This design was run with modified .lib files in place of the original ASAP7 PDK's. Gate delays, capacitances and power were changed (see the excerpt below), so these are not the results of the original ASAP7. The PDK's .lef, .gds and wire RC files are unchanged.

$ cat src/rtl/glitcher_pkg.sv
// Shared definitions for the glitcher trigger path.
// Contents:
//   EDGE_RISE / EDGE_FALL / EDGE_ANY  edge_sel encodings (2 bits; 2'b11 also means "any")
//   trig_state_t                      trigger conditioner FSM states
//   edge_qualify()                    picks the qualifying edge for a given selection
package glitcher_pkg;

  localparam logic [1:0] EDGE_RISE = 2'b00;
  localparam logic [1:0] EDGE_FALL = 2'b01;
  localparam logic [1:0] EDGE_ANY  = 2'b10;

  typedef enum logic {
    IDLE  = 1'b0,
    ARMED = 1'b1
  } trig_state_t;

  // Both 2'b10 and 2'b11 select either edge, so only the low encodings are special.
  function automatic logic edge_qualify(input logic [1:0] sel,
                                        input logic       rise,
                                        input logic       fall);
    logic q;
    q = rise | fall;
    if (sel == EDGE_RISE) q = rise;
    else if (sel == EDGE_FALL) q = fall;
    return q;
  endfunction

endpackage

$ cat src/rtl/trigger_conditioner_sync_filter.sv
// sync_filter: synchroniser plus glitch filter for one asynchronous input.
// A new level on the synchronised input must persist for len_i extra cycles
// before it is accepted onto q_o; len_i = 0 passes it through one cycle later.
// Ports:
//   clk    in  1       system clock
//   rst_n  in  1       asynchronous reset, active low
//   d_i    in  1       raw asynchronous input
//   len_i  in  FILT_W  extra stable cycles required before a level change is accepted
//   q_o    out 1       filtered, clk-aligned level
module sync_filter #(
  parameter int SYNC_STAGES = 2,
  parameter int FILT_W      = 8
) (
  input  logic              clk,
  input  logic              rst_n,
  input  logic              d_i,
  input  logic [FILT_W-1:0] len_i,
  output logic              q_o
);

  localparam logic [FILT_W-1:0] MCNT_MAX = '1;

  logic [SYNC_STAGES-1:0] sync_r;
  logic                   sync_q;
  logic                   filt;
  logic [FILT_W-1:0]      mcnt;

  // Plain shift-register synchroniser; the last stage is the first usable copy.
  always_ff @(posedge clk or negedge rst_n) begin
    if (!rst_n) begin
      sync_r <= '0;
    end else begin
      sync_r <= {sync_r[SYNC_STAGES-2:0], d_i};
    end
  end

  assign sync_q = sync_r[SYNC_STAGES-1];

  // Count how long the synchronised level has disagreed with the accepted level.
  // The >= guards against len_i dropping below a count already in progress,
  // which would otherwise leave the counter parked at saturation.
  always_ff @(posedge clk or negedge rst_n) begin
    if (!rst_n) begin
      filt <= 1'b0;
      mcnt <= '0;
    end else if (sync_q == filt) begin
      mcnt <= '0;
    end else if (mcnt >= len_i) begin
      filt <= sync_q;
      mcnt <= '0;
    end else if (mcnt != MCNT_MAX) begin
      mcnt <= mcnt + 1'b1;
    end
  end

  assign q_o = filt;

endmodule

$ cat src/rtl/trigger_conditioner.sv
// trigger_conditioner: front-end for the glitch controller's trigger input.
// Synchronises and deglitches the raw trigger pin, detects the selected edge
// and, once armed, emits one clk-wide pulse on the Nth qualifying edge.
// Each arm yields at most one pulse.
// Ports:
//   clk           in  1       system clock
//   rst_n         in  1       asynchronous reset, active low
//   trigger_i     in  1       raw asynchronous trigger pin
//   arm_i         in  1       pulse: latch config and enter ARMED
//   disarm_i      in  1       pulse: abort and return to IDLE
//   edge_sel_i    in  2       00 rising, 01 falling, 1x either edge
//   filter_len_i  in  FILT_W  glitch filter length, latched at arm
//   edge_count_i  in  CNT_W   qualifying edges to fire on (0 behaves as 1)
//   trig_o        out 1       single-cycle trigger pulse
//   armed_o       out 1       high while ARMED
//   edges_left_o  out CNT_W   edges remaining before fire (0 in IDLE)
module trigger_conditioner
  import glitcher_pkg::*;
#(
  parameter int SYNC_STAGES = 2,
  parameter int FILT_W      = 8,
  parameter int CNT_W       = 16
) (
  input  logic              clk,
  input  logic              rst_n,
  input  logic              trigger_i,
  input  logic              arm_i,
  input  logic              disarm_i,
  input  logic [1:0]        edge_sel_i,
  input  logic [FILT_W-1:0] filter_len_i,
  input  logic [CNT_W-1:0]  edge_count_i,
  output logic              trig_o,
  output logic              armed_o,
  output logic [CNT_W-1:0]  edges_left_o
);

  localparam logic [CNT_W-1:0] CNT_ONE = {{(CNT_W-1){1'b0}}, 1'b1};

  trig_state_t       state;
  logic [1:0]        sel_q;
  logic [FILT_W-1:0] filt_len_q;
  logic [CNT_W-1:0]  edges_left;
  logic              filt;
  logic              filt_d;
  logic              rise;
  logic              fall;
  logic              qual;

  sync_filter #(
    .SYNC_STAGES(SYNC_STAGES),
    .FILT_W     (FILT_W)
  ) u_sync_filter (
    .clk  (clk),
    .rst_n(rst_n),
    .d_i  (trigger_i),
    .len_i(filt_len_q),
    .q_o  (filt)
  );

  // Delayed copy of the filtered level for edge detection. It runs in every
  // state, so a level already present at arm time never looks like an edge.
  always_ff @(posedge clk or negedge rst_n) begin
    if (!rst_n) begin
      filt_d <= 1'b0;
    end else begin
      filt_d <= filt;
    end
  end

  assign rise = filt & ~filt_d;
  assign fall = ~filt & filt_d;
  assign qual = edge_qualify(sel_q, rise, fall);

  // One-shot FSM. Config is latched only on the IDLE->ARMED transition, so
  // the edge present in the arm cycle is not counted. Disarm outranks a
  // qualifying edge arriving in the same cycle.
  always_ff @(posedge clk or negedge rst_n) begin
    if (!rst_n) begin
      state      <= IDLE;
      sel_q      <= EDGE_RISE;
      filt_len_q <= '0;
      edges_left <= '0;
      trig_o     <= 1'b0;
      armed_o    <= 1'b0;
    end else begin
      trig_o <= 1'b0;
      case (state)
        IDLE: begin
          if (arm_i && !disarm_i) begin
            state      <= ARMED;
            armed_o    <= 1'b1;
            sel_q      <= edge_sel_i;
            filt_len_q <= filter_len_i;
            edges_left <= (edge_count_i == '0) ? CNT_ONE : edge_count_i;
          end
        end
        ARMED: begin
          if (disarm_i) begin
            state      <= IDLE;
            armed_o    <= 1'b0;
            edges_left <= '0;
          end else if (qual) begin
            if (edges_left > CNT_ONE) begin
              edges_left <= edges_left - CNT_ONE;
            end else begin
              state      <= IDLE;
              armed_o    <= 1'b0;
              trig_o     <= 1'b1;
              edges_left <= '0;
            end
          end
        end
        default: begin
          state      <= IDLE;
          armed_o    <= 1'b0;
          edges_left <= '0;
        end
      endcase
    end
  end

  assign edges_left_o = edges_left;

endmodule

$ cat config.mk
export PLATFORM = asap7
export DESIGN_NAME = trigger_conditioner
export DESIGN_NICKNAME = d
export VERILOG_FILES = /design/src/rtl/glitcher_pkg.sv /design/src/rtl/trigger_conditioner_sync_filter.sv /design/src/rtl/trigger_conditioner.sv
export SDC_FILE = /design/constraint.sdc
export NUM_CORES = 1
export LEC_CHECK = 0
export ABC_AREA = 1
export BUFFER_PORTS_ARGS = -buffer_cell BUFx2_ASAP7_75t_R
export CAP_MARGIN = 20
export CORE_UTILIZATION = 30
export CORNER = WC
export CTS_CLUSTER_SIZE = 28
export DETAILED_ROUTE_END_ITERATION = 16
export PLACE_DENSITY = 0.6
export SLEW_MARGIN = 20
export SYNTH_ARGS = -nofsm -noshare
export SYNTH_HDL_FRONTEND = slang
export SYNTH_SLANG_ARGS = --single-unit
export WC_NLDM_LIB_FILES = /design/modified/asap7sc7p5t_AO_RVT_SS_nldm_211120.lib /design/modified/asap7sc7p5t_INVBUF_RVT_SS_nldm_220122.lib /design/modified/asap7sc7p5t_OA_RVT_SS_nldm_211120.lib /design/modified/asap7sc7p5t_SIMPLE_RVT_SS_nldm_211120.lib /design/modified/asap7sc7p5t_SEQ_RVT_SS_nldm_220123.lib
$ cat constraint.sdc
# times in ps, capacitances in fF
create_clock -name clk -period 470 [get_ports clk]
set_input_delay 70.5 -clock clk [delete_from_list [all_inputs] [get_ports clk]]
set_output_delay 70.5 -clock clk [all_outputs]
set_load 10 [all_outputs]
$ cat asap7_excerpts/config.mk
# Some lines of asap7/config.mk
# The design's config.mk overrides what is set with ?=.
export DONT_USE_CELLS          = *x1p*_ASAP7* *xp*_ASAP7*
export DONT_USE_CELLS          += SDF* ICG*
export PLACE_DENSITY ?= 0.60
export MIN_ROUTING_LAYER       ?= M2
export MIN_CLK_ROUTING_LAYER   ?= M4
export MAX_ROUTING_LAYER       ?= M7
$ cat asap7_excerpts/tech.lef
# Some lines of asap7/lef/asap7_tech_1x_201209.lef
LAYER M1
  TYPE ROUTING ;
  DIRECTION VERTICAL ;
  PITCH 0.036 ;
  WIDTH 0.018 ;
END M1
LAYER M2
  TYPE ROUTING ;
  DIRECTION HORIZONTAL ;
  WIDTH 0.018 ;
  PITCH 0.045 0.036 ;
END M2
LAYER M3
  TYPE ROUTING ;
  DIRECTION VERTICAL ;
  PITCH 0.036 ;
  WIDTH 0.018 ;
END M3
LAYER M4
  TYPE ROUTING ;
  DIRECTION HORIZONTAL ;
  PITCH 0.048 ;
  WIDTH 0.024 ;
END M4
LAYER M5
  TYPE ROUTING ;
  DIRECTION VERTICAL ;
  PITCH 0.048 ;
  WIDTH 0.024 ;
END M5
LAYER M6
  TYPE ROUTING ;
  DIRECTION HORIZONTAL ;
  PITCH 0.064 ;
  WIDTH 0.032 ;
END M6
LAYER M7
  TYPE ROUTING ;
  DIRECTION VERTICAL ;
  PITCH 0.064 ;
  WIDTH 0.032 ;
  TYPE ROUTING ;
  DIRECTION VERTICAL ;
END M7
# Some lines of asap7/lef/asap7sc7p5t_28_R_1x_220121a.lef
SITE asap7sc7p5t
  CLASS CORE ;
  SIZE 0.054 BY 0.270 ;
END asap7sc7p5t
$ cat asap7_excerpts/setRC.tcl
# Some lines of asap7/setRC.tcl
# Resistance in kohm and capacitance in fF, per um of wire. Final timing uses extracted values instead.
set_layer_rc -layer M2 -resistance 4.62311E-02 -capacitance 1.84542E-01
set_layer_rc -layer M3 -resistance 3.63251E-02 -capacitance 1.53955E-01
set_layer_rc -layer M4 -resistance 2.03083E-02 -capacitance 1.89434E-01
set_layer_rc -layer M5 -resistance 1.93005E-02 -capacitance 1.71593E-01
set_layer_rc -layer M6 -resistance 1.18619E-02 -capacitance 1.76146E-01
set_layer_rc -layer M7 -resistance 1.25311E-02 -capacitance 1.47030E-01
set_wire_rc -signal -resistance 3.23151E-02 -capacitance 1.73323E-01
set_wire_rc -clock -resistance 5.13971E-02 -capacitance 1.44549E-01
$ cat asap7_excerpts/modified/cells.lib
/* modified .lib: these are not the original PDK's values */
/* Excerpt of the modified library that the flow read. It holds, for a selection of cell families,
   the type with the most instances after synthesis. Some cells of the worst setup path after
   synthesis are included. Delay tables are given for some arcs of that path, cut to the rows and
   columns near its slews and loads. Where several tables fit an arc's edges, the slowest sets its
   delay; tables that set no delay on this path are left out. The other tables are samples, cut to
   their first index points. Units and nominal conditions, the same in each file, are given once.
   Everything else is left out. */
/* /design/modified/asap7sc7p5t_AO_RVT_SS_nldm_211120.lib (modified) */
library (asap7sc7p5t_AO_RVT_SS_nldm_211120) {
  delay_model : table_lookup;
  capacitive_load_unit (1,ff);
  leakage_power_unit : "1pW";
  time_unit : "1ps";
  voltage_unit : "1V";
  nom_voltage : 0.63;
  lu_table_template (delay_template_7x7_x1) {
    variable_1 : input_net_transition;
    variable_2 : total_output_net_capacitance;
  }
  cell (AOI21x1_ASAP7_75t_R) {
    area : 0.11664;
    leakage_power () {
      value : 976.736;
    }
    pin (Y) {
      direction : output;
      function : "(!A1 * !B) + (!A2 * !B)";
      timing () {
        related_pin : "A1";
        timing_sense : negative_unate;
        timing_type : combinational;
        cell_rise (delay_template_7x7_x1) {
          index_1 ("20, 40, 80");
          index_2 ("0.36, 0.72");
          values ( \
            "19.1994, 22.4197", \
            "22.7391, 26.7131", \
            "27.6002, 32.5154" \
          );
        }
      }
    }
    pin (A1) {
      direction : input;
      capacitance : 1.06033;
      rise_capacitance : 1.05143;
      fall_capacitance : 1.06033;
    }
    pin (A2) {
      direction : input;
      capacitance : 0.911913;
      rise_capacitance : 0.911913;
      fall_capacitance : 0.909596;
    }
    pin (B) {
      direction : input;
      capacitance : 1.09834;
      rise_capacitance : 1.09834;
      fall_capacitance : 1.09617;
    }
  }
}
/* /design/modified/asap7sc7p5t_INVBUF_RVT_SS_nldm_220122.lib (modified) */
library (asap7sc7p5t_INVBUF_RVT_SS_nldm_211120) {
  lu_table_template (delay_template_7x7_x1) {
    variable_1 : input_net_transition;
    variable_2 : total_output_net_capacitance;
  }
  power_lut_template (power_template_7x7_x1) {
    variable_1 : input_transition_time;
    variable_2 : total_output_net_capacitance;
  }
  cell (BUFx2_ASAP7_75t_R) {
    area : 0.0729;
    leakage_power () {
      value : 980.668;
    }
    pin (Y) {
      direction : output;
      function : "A";
    }
    pin (A) {
      direction : input;
      capacitance : 0.58754;
      rise_capacitance : 0.58754;
      fall_capacitance : 0.587395;
    }
  }
  cell (BUFx6f_ASAP7_75t_R) {
    area : 0.1458;
    pin (Y) {
      direction : output;
      function : "A";
      timing () {
        related_pin : "A";
        timing_sense : positive_unate;
        timing_type : combinational;
        cell_rise (delay_template_7x7_x1) {
          index_1 ("10, 20, 40, 80");
          index_2 ("5.76, 11.52");
          values ( \
            "19.7158, 24.7141", \
            "22.3849, 27.3826", \
            "27.3087, 32.3784", \
            "34.4175, 39.5592" \
          );
        }
      }
    }
    pin (A) {
      direction : input;
      capacitance : 1.29832;
      rise_capacitance : 1.29832;
      fall_capacitance : 1.2969;
    }
  }
  cell (INVx1_ASAP7_75t_R) {
    area : 0.04374;
    leakage_power () {
      value : 523.297;
    }
    pin (Y) {
      direction : output;
      function : "!A";
      internal_power () {
        related_pin : "A";
        rise_power (power_template_7x7_x1) {
          index_1 ("5, 10, 20");
          index_2 ("0.72, 1.44");
          values ( \
            "0.168746, 0.171351", \
            "0.163922, 0.167635", \
            "0.158395, 0.160962" \
          );
        }
      }
    }
    pin (A) {
      direction : input;
      capacitance : 0.509314;
      rise_capacitance : 0.509314;
      fall_capacitance : 0.508739;
    }
  }
  cell (INVx4_ASAP7_75t_R) {
    area : 0.08748;
    pin (Y) {
      direction : output;
      function : "!A";
      timing () {
        related_pin : "A";
        timing_sense : negative_unate;
        timing_type : combinational;
        cell_rise (delay_template_7x7_x1) {
          index_1 ("80, 160");
          index_2 ("2.88, 5.76");
          values ( \
            "23.5758, 32.5086", \
            "30.8265, 42.9952" \
          );
        }
      }
    }
    pin (A) {
      direction : input;
      capacitance : 1.91043;
      rise_capacitance : 1.91043;
      fall_capacitance : 1.90875;
    }
  }
}
/* /design/modified/asap7sc7p5t_OA_RVT_SS_nldm_211120.lib (modified) */
library (asap7sc7p5t_OA_RVT_SS_nldm_211120) {
  lu_table_template (delay_template_7x7_x1) {
    variable_1 : input_net_transition;
    variable_2 : total_output_net_capacitance;
  }
  cell (OAI21x1_ASAP7_75t_R) {
    area : 0.11664;
    leakage_power () {
      value : 1393.72;
    }
    pin (Y) {
      direction : output;
      function : "(!A1 * !A2) + (!B)";
      timing () {
        related_pin : "B";
        timing_sense : negative_unate;
        timing_type : combinational;
        when : "(!A1 * A2)";
        cell_fall (delay_template_7x7_x1) {
          index_1 ("10, 20, 40, 80, 160, 320");
          index_2 ("0.72, 1.44, 2.88, 5.76, 11.52");
          values ( \
            "13.8629, 17.4028, 24.278, 37.848, 64.7002", \
            "17.4229, 20.9952, 27.8219, 41.3824, 68.3712", \
            "22.7272, 27.3886, 35.2223, 48.876, 75.6212", \
            "29.8371, 36.3209, 46.7723, 63.4658, 90.7425", \
            "39.7243, 48.3629, 62.5433, 85.1494, 119.895", \
            "53.5413, 65.0609, 83.8552, 114.458, 160.64" \
          );
        }
      }
    }
    pin (A1) {
      direction : input;
      capacitance : 0.853439;
      rise_capacitance : 0.853439;
      fall_capacitance : 0.845338;
    }
    pin (A2) {
      direction : input;
      capacitance : 0.725725;
      rise_capacitance : 0.725725;
      fall_capacitance : 0.724174;
    }
    pin (B) {
      direction : input;
      capacitance : 0.969075;
      rise_capacitance : 0.968311;
      fall_capacitance : 0.969075;
    }
  }
}
/* /design/modified/asap7sc7p5t_SIMPLE_RVT_SS_nldm_211120.lib (modified) */
library (asap7sc7p5t_SIMPLE_RVT_SS_nldm_211120) {
  lu_table_template (delay_template_7x7_x1) {
    variable_1 : input_net_transition;
    variable_2 : total_output_net_capacitance;
  }
  power_lut_template (power_template_7x7_x1) {
    variable_1 : input_transition_time;
    variable_2 : total_output_net_capacitance;
  }
  cell (AND2x2_ASAP7_75t_R) {
    area : 0.08748;
    leakage_power () {
      value : 1355.08;
    }
    pin (Y) {
      direction : output;
      function : "(A * B)";
      timing () {
        related_pin : "A";
        timing_sense : positive_unate;
        timing_type : combinational;
        cell_rise (delay_template_7x7_x1) {
          index_1 ("5, 10, 20");
          index_2 ("1.44, 2.88");
          values ( \
            "35.1312, 42.1754", \
            "36.9015, 43.9423", \
            "40.1538, 47.1726" \
          );
        }
      }
    }
    pin (A) {
      direction : input;
      capacitance : 0.402746;
      rise_capacitance : 0.402746;
      fall_capacitance : 0.393439;
    }
    pin (B) {
      direction : input;
      capacitance : 0.441349;
      rise_capacitance : 0.440899;
      fall_capacitance : 0.441349;
    }
  }
  cell (MAJx2_ASAP7_75t_R) {
    area : 0.13122;
    leakage_power () {
      value : 2206.33;
    }
    pin (Y) {
      direction : output;
      function : "(A * B) + (A * C) + (B * C)";
      timing () {
        related_pin : "A";
        timing_sense : positive_unate;
        timing_type : combinational;
        cell_rise (delay_template_7x7_x1) {
          index_1 ("5, 10, 20");
          index_2 ("1.44, 2.88, 5.76");
          values ( \
            "25.368, 30.0796, 38.2387", \
            "26.5883, 31.2868, 39.4558", \
            "29.146, 33.8342, 41.9877" \
          );
        }
      }
    }
    pin (A) {
      direction : input;
      capacitance : 0.566998;
      rise_capacitance : 0.566706;
      fall_capacitance : 0.566998;
    }
    pin (B) {
      direction : input;
      capacitance : 1.06715;
      rise_capacitance : 1.05859;
      fall_capacitance : 1.06715;
    }
    pin (C) {
      direction : input;
      capacitance : 0.900273;
      rise_capacitance : 0.900273;
      fall_capacitance : 0.898532;
    }
  }
  cell (NAND2x1_ASAP7_75t_R) {
    area : 0.08748;
    leakage_power () {
      value : 560.945;
    }
    pin (Y) {
      direction : output;
      function : "(!A) + (!B)";
      timing () {
        related_pin : "A";
        timing_sense : negative_unate;
        timing_type : combinational;
        cell_rise (delay_template_7x7_x1) {
          index_1 ("5, 10");
          index_2 ("0.72, 1.44");
          values ( \
            "11.6241, 15.3099", \
            "12.9009, 16.6184" \
          );
        }
      }
      internal_power () {
        related_pin : "B";
        rise_power (power_template_7x7_x1) {
          index_1 ("5, 10");
          index_2 ("0.72, 1.44, 2.88");
          values ( \
            "0.257024, 0.265064, 0.270912", \
            "0.246468, 0.256535, 0.263507" \
          );
        }
      }
    }
    pin (A) {
      direction : input;
      capacitance : 0.971144;
      rise_capacitance : 0.971144;
      fall_capacitance : 0.937041;
    }
    pin (B) {
      direction : input;
      capacitance : 0.970666;
      rise_capacitance : 0.97057;
      fall_capacitance : 0.970666;
    }
  }
  cell (NOR2x1_ASAP7_75t_R) {
    area : 0.08748;
    leakage_power () {
      value : 1487.78;
    }
    pin (Y) {
      direction : output;
      function : "(!A * !B)";
      timing () {
        related_pin : "B";
        timing_sense : negative_unate;
        timing_type : combinational;
        cell_rise (delay_template_7x7_x1) {
          index_1 ("40, 80, 160");
          index_2 ("1.44, 2.88, 5.76");
          values ( \
            "34.3832, 47.3092, 70.8045", \
            "43.2545, 60.7514, 87.4545", \
            "54.1754, 77.4924, 112.938" \
          );
        }
      }
    }
    pin (A) {
      direction : input;
      capacitance : 1.05303;
      rise_capacitance : 1.02266;
      fall_capacitance : 1.05303;
    }
    pin (B) {
      direction : input;
      capacitance : 1.07033;
      rise_capacitance : 1.07033;
      fall_capacitance : 1.0684;
    }
  }
  cell (OR2x2_ASAP7_75t_R) {
    area : 0.08748;
    leakage_power () {
      value : 1424.89;
    }
    pin (Y) {
      direction : output;
      function : "(A) + (B)";
      timing () {
        related_pin : "A";
        timing_sense : positive_unate;
        timing_type : combinational;
        cell_rise (delay_template_7x7_x1) {
          index_1 ("5, 10");
          index_2 ("1.44, 2.88");
          values ( \
            "22.2639, 26.7926", \
            "23.8711, 28.3955" \
          );
        }
      }
    }
    pin (A) {
      direction : input;
      capacitance : 0.458843;
      rise_capacitance : 0.450704;
      fall_capacitance : 0.458843;
    }
    pin (B) {
      direction : input;
      capacitance : 0.472216;
      rise_capacitance : 0.472216;
      fall_capacitance : 0.471241;
    }
  }
  cell (TIEHIx1_ASAP7_75t_R) {
    area : 0.04374;
    leakage_power () {
      value : 0.722253;
    }
    pin (H) {
      direction : output;
      function : "1";
    }
  }
  cell (XNOR2x2_ASAP7_75t_R) {
    area : 0.16038;
    leakage_power () {
      value : 3247.16;
    }
    pin (Y) {
      direction : output;
      function : "(A * B) + (!A * !B)";
      timing () {
        related_pin : "A";
        timing_sense : positive_unate;
        timing_type : combinational;
        when : "B";
        cell_rise (delay_template_7x7_x1) {
          index_1 ("5, 10, 20");
          index_2 ("1.44, 2.88");
          values ( \
            "33.1927, 39.3184", \
            "34.5702, 40.6981", \
            "37.2852, 43.4018" \
          );
        }
      }
    }
    pin (A) {
      direction : input;
      capacitance : 0.884147;
      rise_capacitance : 0.883349;
      fall_capacitance : 0.884147;
    }
    pin (B) {
      direction : input;
      capacitance : 0.841615;
      rise_capacitance : 0.841615;
      fall_capacitance : 0.758175;
    }
  }
}
/* /design/modified/asap7sc7p5t_SEQ_RVT_SS_nldm_220123.lib (modified) */
library (asap7sc7p5t_SEQ_RVT_SS_nldm_220123) {
  lu_table_template (delay_template_7x7) {
    variable_1 : input_net_transition;
    variable_2 : total_output_net_capacitance;
  }
  power_lut_template (passive_power_template_7x1) {
    variable_1 : input_transition_time;
  }
  cell (DFFASRHQNx1_ASAP7_75t_R) {
    area : 0.37908;
    leakage_power () {
      value : 2522.77;
    }
    pin (QN) {
      direction : output;
      function : "IQN";
      timing () {
        related_pin : "CLK";
        timing_sense : non_unate;
        timing_type : rising_edge;
        cell_fall (delay_template_7x7) {
          index_1 ("5, 10, 20");
          index_2 ("1.44, 2.88, 5.76");
          values ( \
            "109.432, 126.751, 151.822", \
            "111.693, 129.015, 154.069", \
            "116.18, 133.508, 158.573" \
          );
        }
      }
    }
    pin (CLK) {
      direction : input;
      capacitance : 0.47738;
      rise_capacitance : 0.47738;
      fall_capacitance : 0.476736;
      internal_power () {
        when : "(!D * !RESETN * !SETN * !QN)";
        rise_power (passive_power_template_7x1) {
          index_1 ("5, 10");
          values ( \
            "0.373592, 0.370825" \
          );
        }
      }
    }
    pin (D) {
      direction : input;
      capacitance : 0.580592;
      rise_capacitance : 0.580592;
      fall_capacitance : 0.573862;
    }
    pin (RESETN) {
      direction : input;
      capacitance : 0.774428;
      rise_capacitance : 0.774428;
      fall_capacitance : 0.771173;
    }
    pin (SETN) {
      direction : input;
      capacitance : 1.12905;
      rise_capacitance : 1.12905;
      fall_capacitance : 1.12849;
    }
    ff (IQN,IQNN) {
      clear : "!SETN";
      clocked_on : "CLK";
      next_state : "!D";
      preset : "!RESETN";
    }
  }
}
(results with the modified .lib)
# Cells and area after synthesis, for the excerpt's cell types
[synth_cell_usage]
columns = ["cell", "count", "area_um2"]
rows = [
  ["INVx1", 93, 4.068],
  ["NAND2x1", 63, 5.511],
  ["DFFASRHQNx1", 41, 15.542],
  ["OAI21x1", 34, 3.966],
  ["AND2x2", 16, 1.400],
  ["OR2x2", 11, 0.962],
  ["AOI21x1", 10, 1.166],
  ["NOR2x1", 9, 0.787],
  ["XNOR2x2", 4, 0.642],
  ["BUFx2", 3, 0.219],
  ["MAJx2", 2, 0.262],
  ["BUFx6f", 1, 0.146],
  ["INVx4", 1, 0.087],
  ["TIEHIx1", 1, 0.044],
  ["types not in the excerpt (14)", 68, 8.150],
  ["total", 357, 42.953],
]

# Worst setup path after synthesis, arc by arc
# Ideal clock, no wire load.
[synth_path_start]
path_type = "register -> register"
launch_clock_arrival_ps = 0.0
[synth_arcs]
columns = ["cell", "arc", "edges", "input_transition_ps", "fanout", "load_cap_fF", "arc_delay_ps", "t_out_ps"]
rows = [
  ["DFFASRHQNx1", "CLK -> QN", "rise -> fall", 0.0, 5, 4.45, 138.2, 138.2],
  ["NOR2x1", "B -> Y", "fall -> rise", 91.3, 4, 3.57, 69.8, 208.0],
  ["OAI21x1", "B -> Y", "rise -> fall", 94.2, 9, 8.33, 80.1, 288.1],
  ["INVx4", "A -> Y", "fall -> rise", 103.1, 3, 3.24, 26.9, 315.0],
  ["BUFx6f", "A -> Y", "rise -> rise", 34.1, 10, 9.52, 29.1, 344.1],
  ["OAI21x1", "B -> Y", "rise -> fall", 21.7, 1, 1.06, 19.6, 363.8],
  ["AOI21x1", "A1 -> Y", "fall -> rise", 29.4, 1, 0.58, 23.1, 386.8],
]
[synth_capture]
arrival_time_ps = 386.8
required_ps = 423.7
path_slack_ps = 36.9

(results with the modified .lib)
==> qor.yml <==
run_status:
  status: "finished, final reports clean"
setup_path:
  r2r-start: "edges_left_o[4]$_DFFE_PN0P_"
  required_ps: 490
  r2r_slack_ps: 46
  critPathMaxFanout: 8
  crit_start: "edges_left_o[4]$_DFFE_PN0P_"
  crit_arrival_ps: 444
  end_kind: "flop"
  worstSetupPathType: "flop to flop"
  start_kind: "flop"
sta:
  fin_worst_skew_ps: 4.29
  finalSetupViolations: 0
  period_minus_slack_ps: 424
  hold_violations: 0
  worst_pin_slew_ps: 109
  relSlewSlack_pct: 65.8
  drv_slew: 0
  max_freq_mhz: 2360
  timing.final.crit_share_pct: 90.2
  rsz0062_at_grt: "false"
  setup_tns_ps: 0
synth:
  synthCells: 357
  ys_seq_elements: 41
  ys_types: 28
  syn_avg_cell_area_um2: 0.120
  yosysSeqAreaShare_pct: 36.2
  ys_async_sr_fraction_pct: 100
  ys.warnings.count: 1
  syn_area_um2: 43.0
  synth_flop_cell: "DFFASRHQNx1"
cts:
  cts_root_buf: "BUFx4"
  cts_resized: 0
  ctsHtreeMaxLevel: 2
  clk_latency_ps: 63
  clockBufferDepth: 2
  cts_buffers: 5
  clock-sinks: 41
  clk_pin_slew_ps: 30
  cts_tree: "done"
routing:
  drc: 0
  drtIter0Drc: 70
  drtPass1Iterations: 2
  via_per_inst: 5.38
  ant_nets: 0
  vias: 2964
  drt_wl_total_um: 841
  wl_per_cell_um: 1.53
flow_run:
  maxCapViolCount: 0
place:
  finalWeightedCongestion: 0.522
  hpwl_um: 670
  port_buffers: 48
layout:
  drive_gt1_share_pct: 27.6
  nets: 494
  fin_util_pct: 36.9
  syn2layout_area_growth_pct: 22.0
  nFillCells: 764
  n_antenna_cell: 0
power:
  power.density_nw_per_um2: 13000
  ir_drop_mv: 2.10
  p_leak_nw: 298
global_routing:
  globalRouteTotalUtil_pct: 5.59
  grt_pass1_wl_um: 1390
  grt-ovfl-total: 0
  grt_start_max_net_pins: 42
  grt_pass1_vias: 2947
worst_hold_path:
  hp-class: "primary input to async pin"
floorplanning:
  die_y_um: 14.0
  ioPinCount: 49
  core_area_um2: 142
  core.rowCount: 44
  start_util_pct: 30.3
  die_area_um2: 195
  dieWidth_um: 14.0
## path summary, 6_finish.rpt
kind                                                          end  cells past startpoint
worst max-delay path                  edges_left_o[9]$_DFFE_PN0P_                     10
worst min-delay path                    filt_len_q[4]$_DFFE_PN0P_                      2
worst max register to register        edges_left_o[9]$_DFFE_PN0P_                     10
worst min register to register  u_sync_filter.sync_r[1]$_DFF_PN0_                      1
max in group asynchronous             edges_left_o[8]$_DFFE_PN0P_                      4
min in group clk                u_sync_filter.sync_r[0]$_DFF_PN0_                      2
## per-stage QoR
| step | instance area [um2] | std cells | worst slack (ps) | hold slack (ps) | total power, mW |
|---|---|---|---|---|---|
| floorplan | 44.7 | 397 | 36.9 | 36.0 | 0.584 |
| global placement | 51.2 | 540 | 56.2 | 68.7 | 0.638 |
| detailed placement | 51.2 | 540 | 48.6 | 68.8 | 0.640 |
| CTS | 51.9 | 548 | 45.7 | 13.0 | 0.687 |
| global route | 52.4 | 551 | 28.1 | 4.01 | 0.708 |
| finish | 52.4 | 551 | 46.2 | 6.65 | 0.681 |
## state kept, by name (all words and copies together) (netlist names)
signal,count
sel_q,2
u_sync_filter.sync_r,2
u_sync_filter.q_o,1
trig_o,1
edges_left_o,16
filt_len_q,8
armed_o,1
state,1
filt_d,1
u_sync_filter.mcnt,8
## cell type report
class | instances | area (um2) | share of cell area, %
inverters | 100 | 4.61 | 8.79
tie cells | 41 | 1.79 | 3.42
well taps | 88 | 2.57 | 4.90
multi-input cells | 210 | 22.3 | 42.5
flip-flops and latches | 41 | 15.5 | 29.7
repair buffers | 64 | 4.93 | 9.41
clock inverters | 2 | 0.160 | 0.306
clock buffers | 5 | 0.510 | 0.974
## Yosys cell counts (all sizes together) (2+ instances only)
library cell,instances,share of area (%)
OAI21,34,9.2
NAND2,70,15
OR3,10,2.0
AND2,16,3.3
BUF,5,1.1
OAI22,6,2.0
NAND3,14,5.2
OR4,3,0.71
XNOR2,4,1.5
AO21,10,2.0
DFFASRHQN,41,36
OA21,5,1.2
MAJ,2,0.61
OR2,11,2.2
AOI21,10,2.7
INV,100,11
NOR2,10,2.2
XOR2,4,1.5
## repair_timing
item	in CTS	in global routing
setup buffers	0	0
endpoints found under the setup margin	0	0
hold buffers	1	1
endpoints found under the hold margin	1	10
## power breakdown
group | total, mW | internal (mW) | switching (mW) | leakage, nW
clock network | 0.0465 | 0.0174 | 0.0291 | 6.12
registers | 0.250 | 0.216 | 0.0344 | 59.3
logic | 0.384 | 0.164 | 0.220 | 233
## cell families (layout without fill, tap and decap cells)
group | Yosys count | after routing | share of synthesized area, %
and+or+nand+nor | 135 | 135 | 31.1
other | 1 | 41 | 0.102
adders and majority gates | 2 | 2 | 0.611
xor gates and xnor gates | 8 | 8 | 2.99
AOI/OAI and AO/OA | 65 | 65 | 17.2
DFF | 41 | 41 | 36.2
buffers and inverters | 105 | 171 | 11.8
## layer usage
| metal | up-vias | routed length, um | GRT usage [%] |
|---|---|---|---|
| M1 | 1238 | - | - |
| M2 | 1612 | 349 | 12.4 |
| M3 | 88 | 411 | 11.2 |
| M4 | 26 | 52 | 2.02 |
| M5 | 0 | 28 | 1.56 |
| M6 | 0 | 0 | 0 |
| M7 | - | 0 | 0 |
## cell usage in the layout, fill, tap and decap left out, drive strengths merged
master / instances
INV: 102
NAND2: 70
BUF: 69
DFFASRHQN: 41
TIEHI: 41
OAI21: 34
AND2: 16
NAND3: 14
OR2: 11
OR3: 10
AO21: 10
AOI21: 10
NOR2: 10
OAI22: 6
OA21: 5
XNOR2: 4
XOR2: 4
OR4: 3
MAJ: 2
AND3: 1
## worst max-delay path, cell delays in order, from the launching register on
cell and delay, ps:
DFFASRHQNx1 151, NAND2x2 32, INVx3 15, NAND2x2 19
INVx5 17, NAND2x2 15, OAI21x1 26, BUFx2 45
OAI21x1 23, INVx1 15, OAI22x1 21
(Power assumes the default switching activity.)
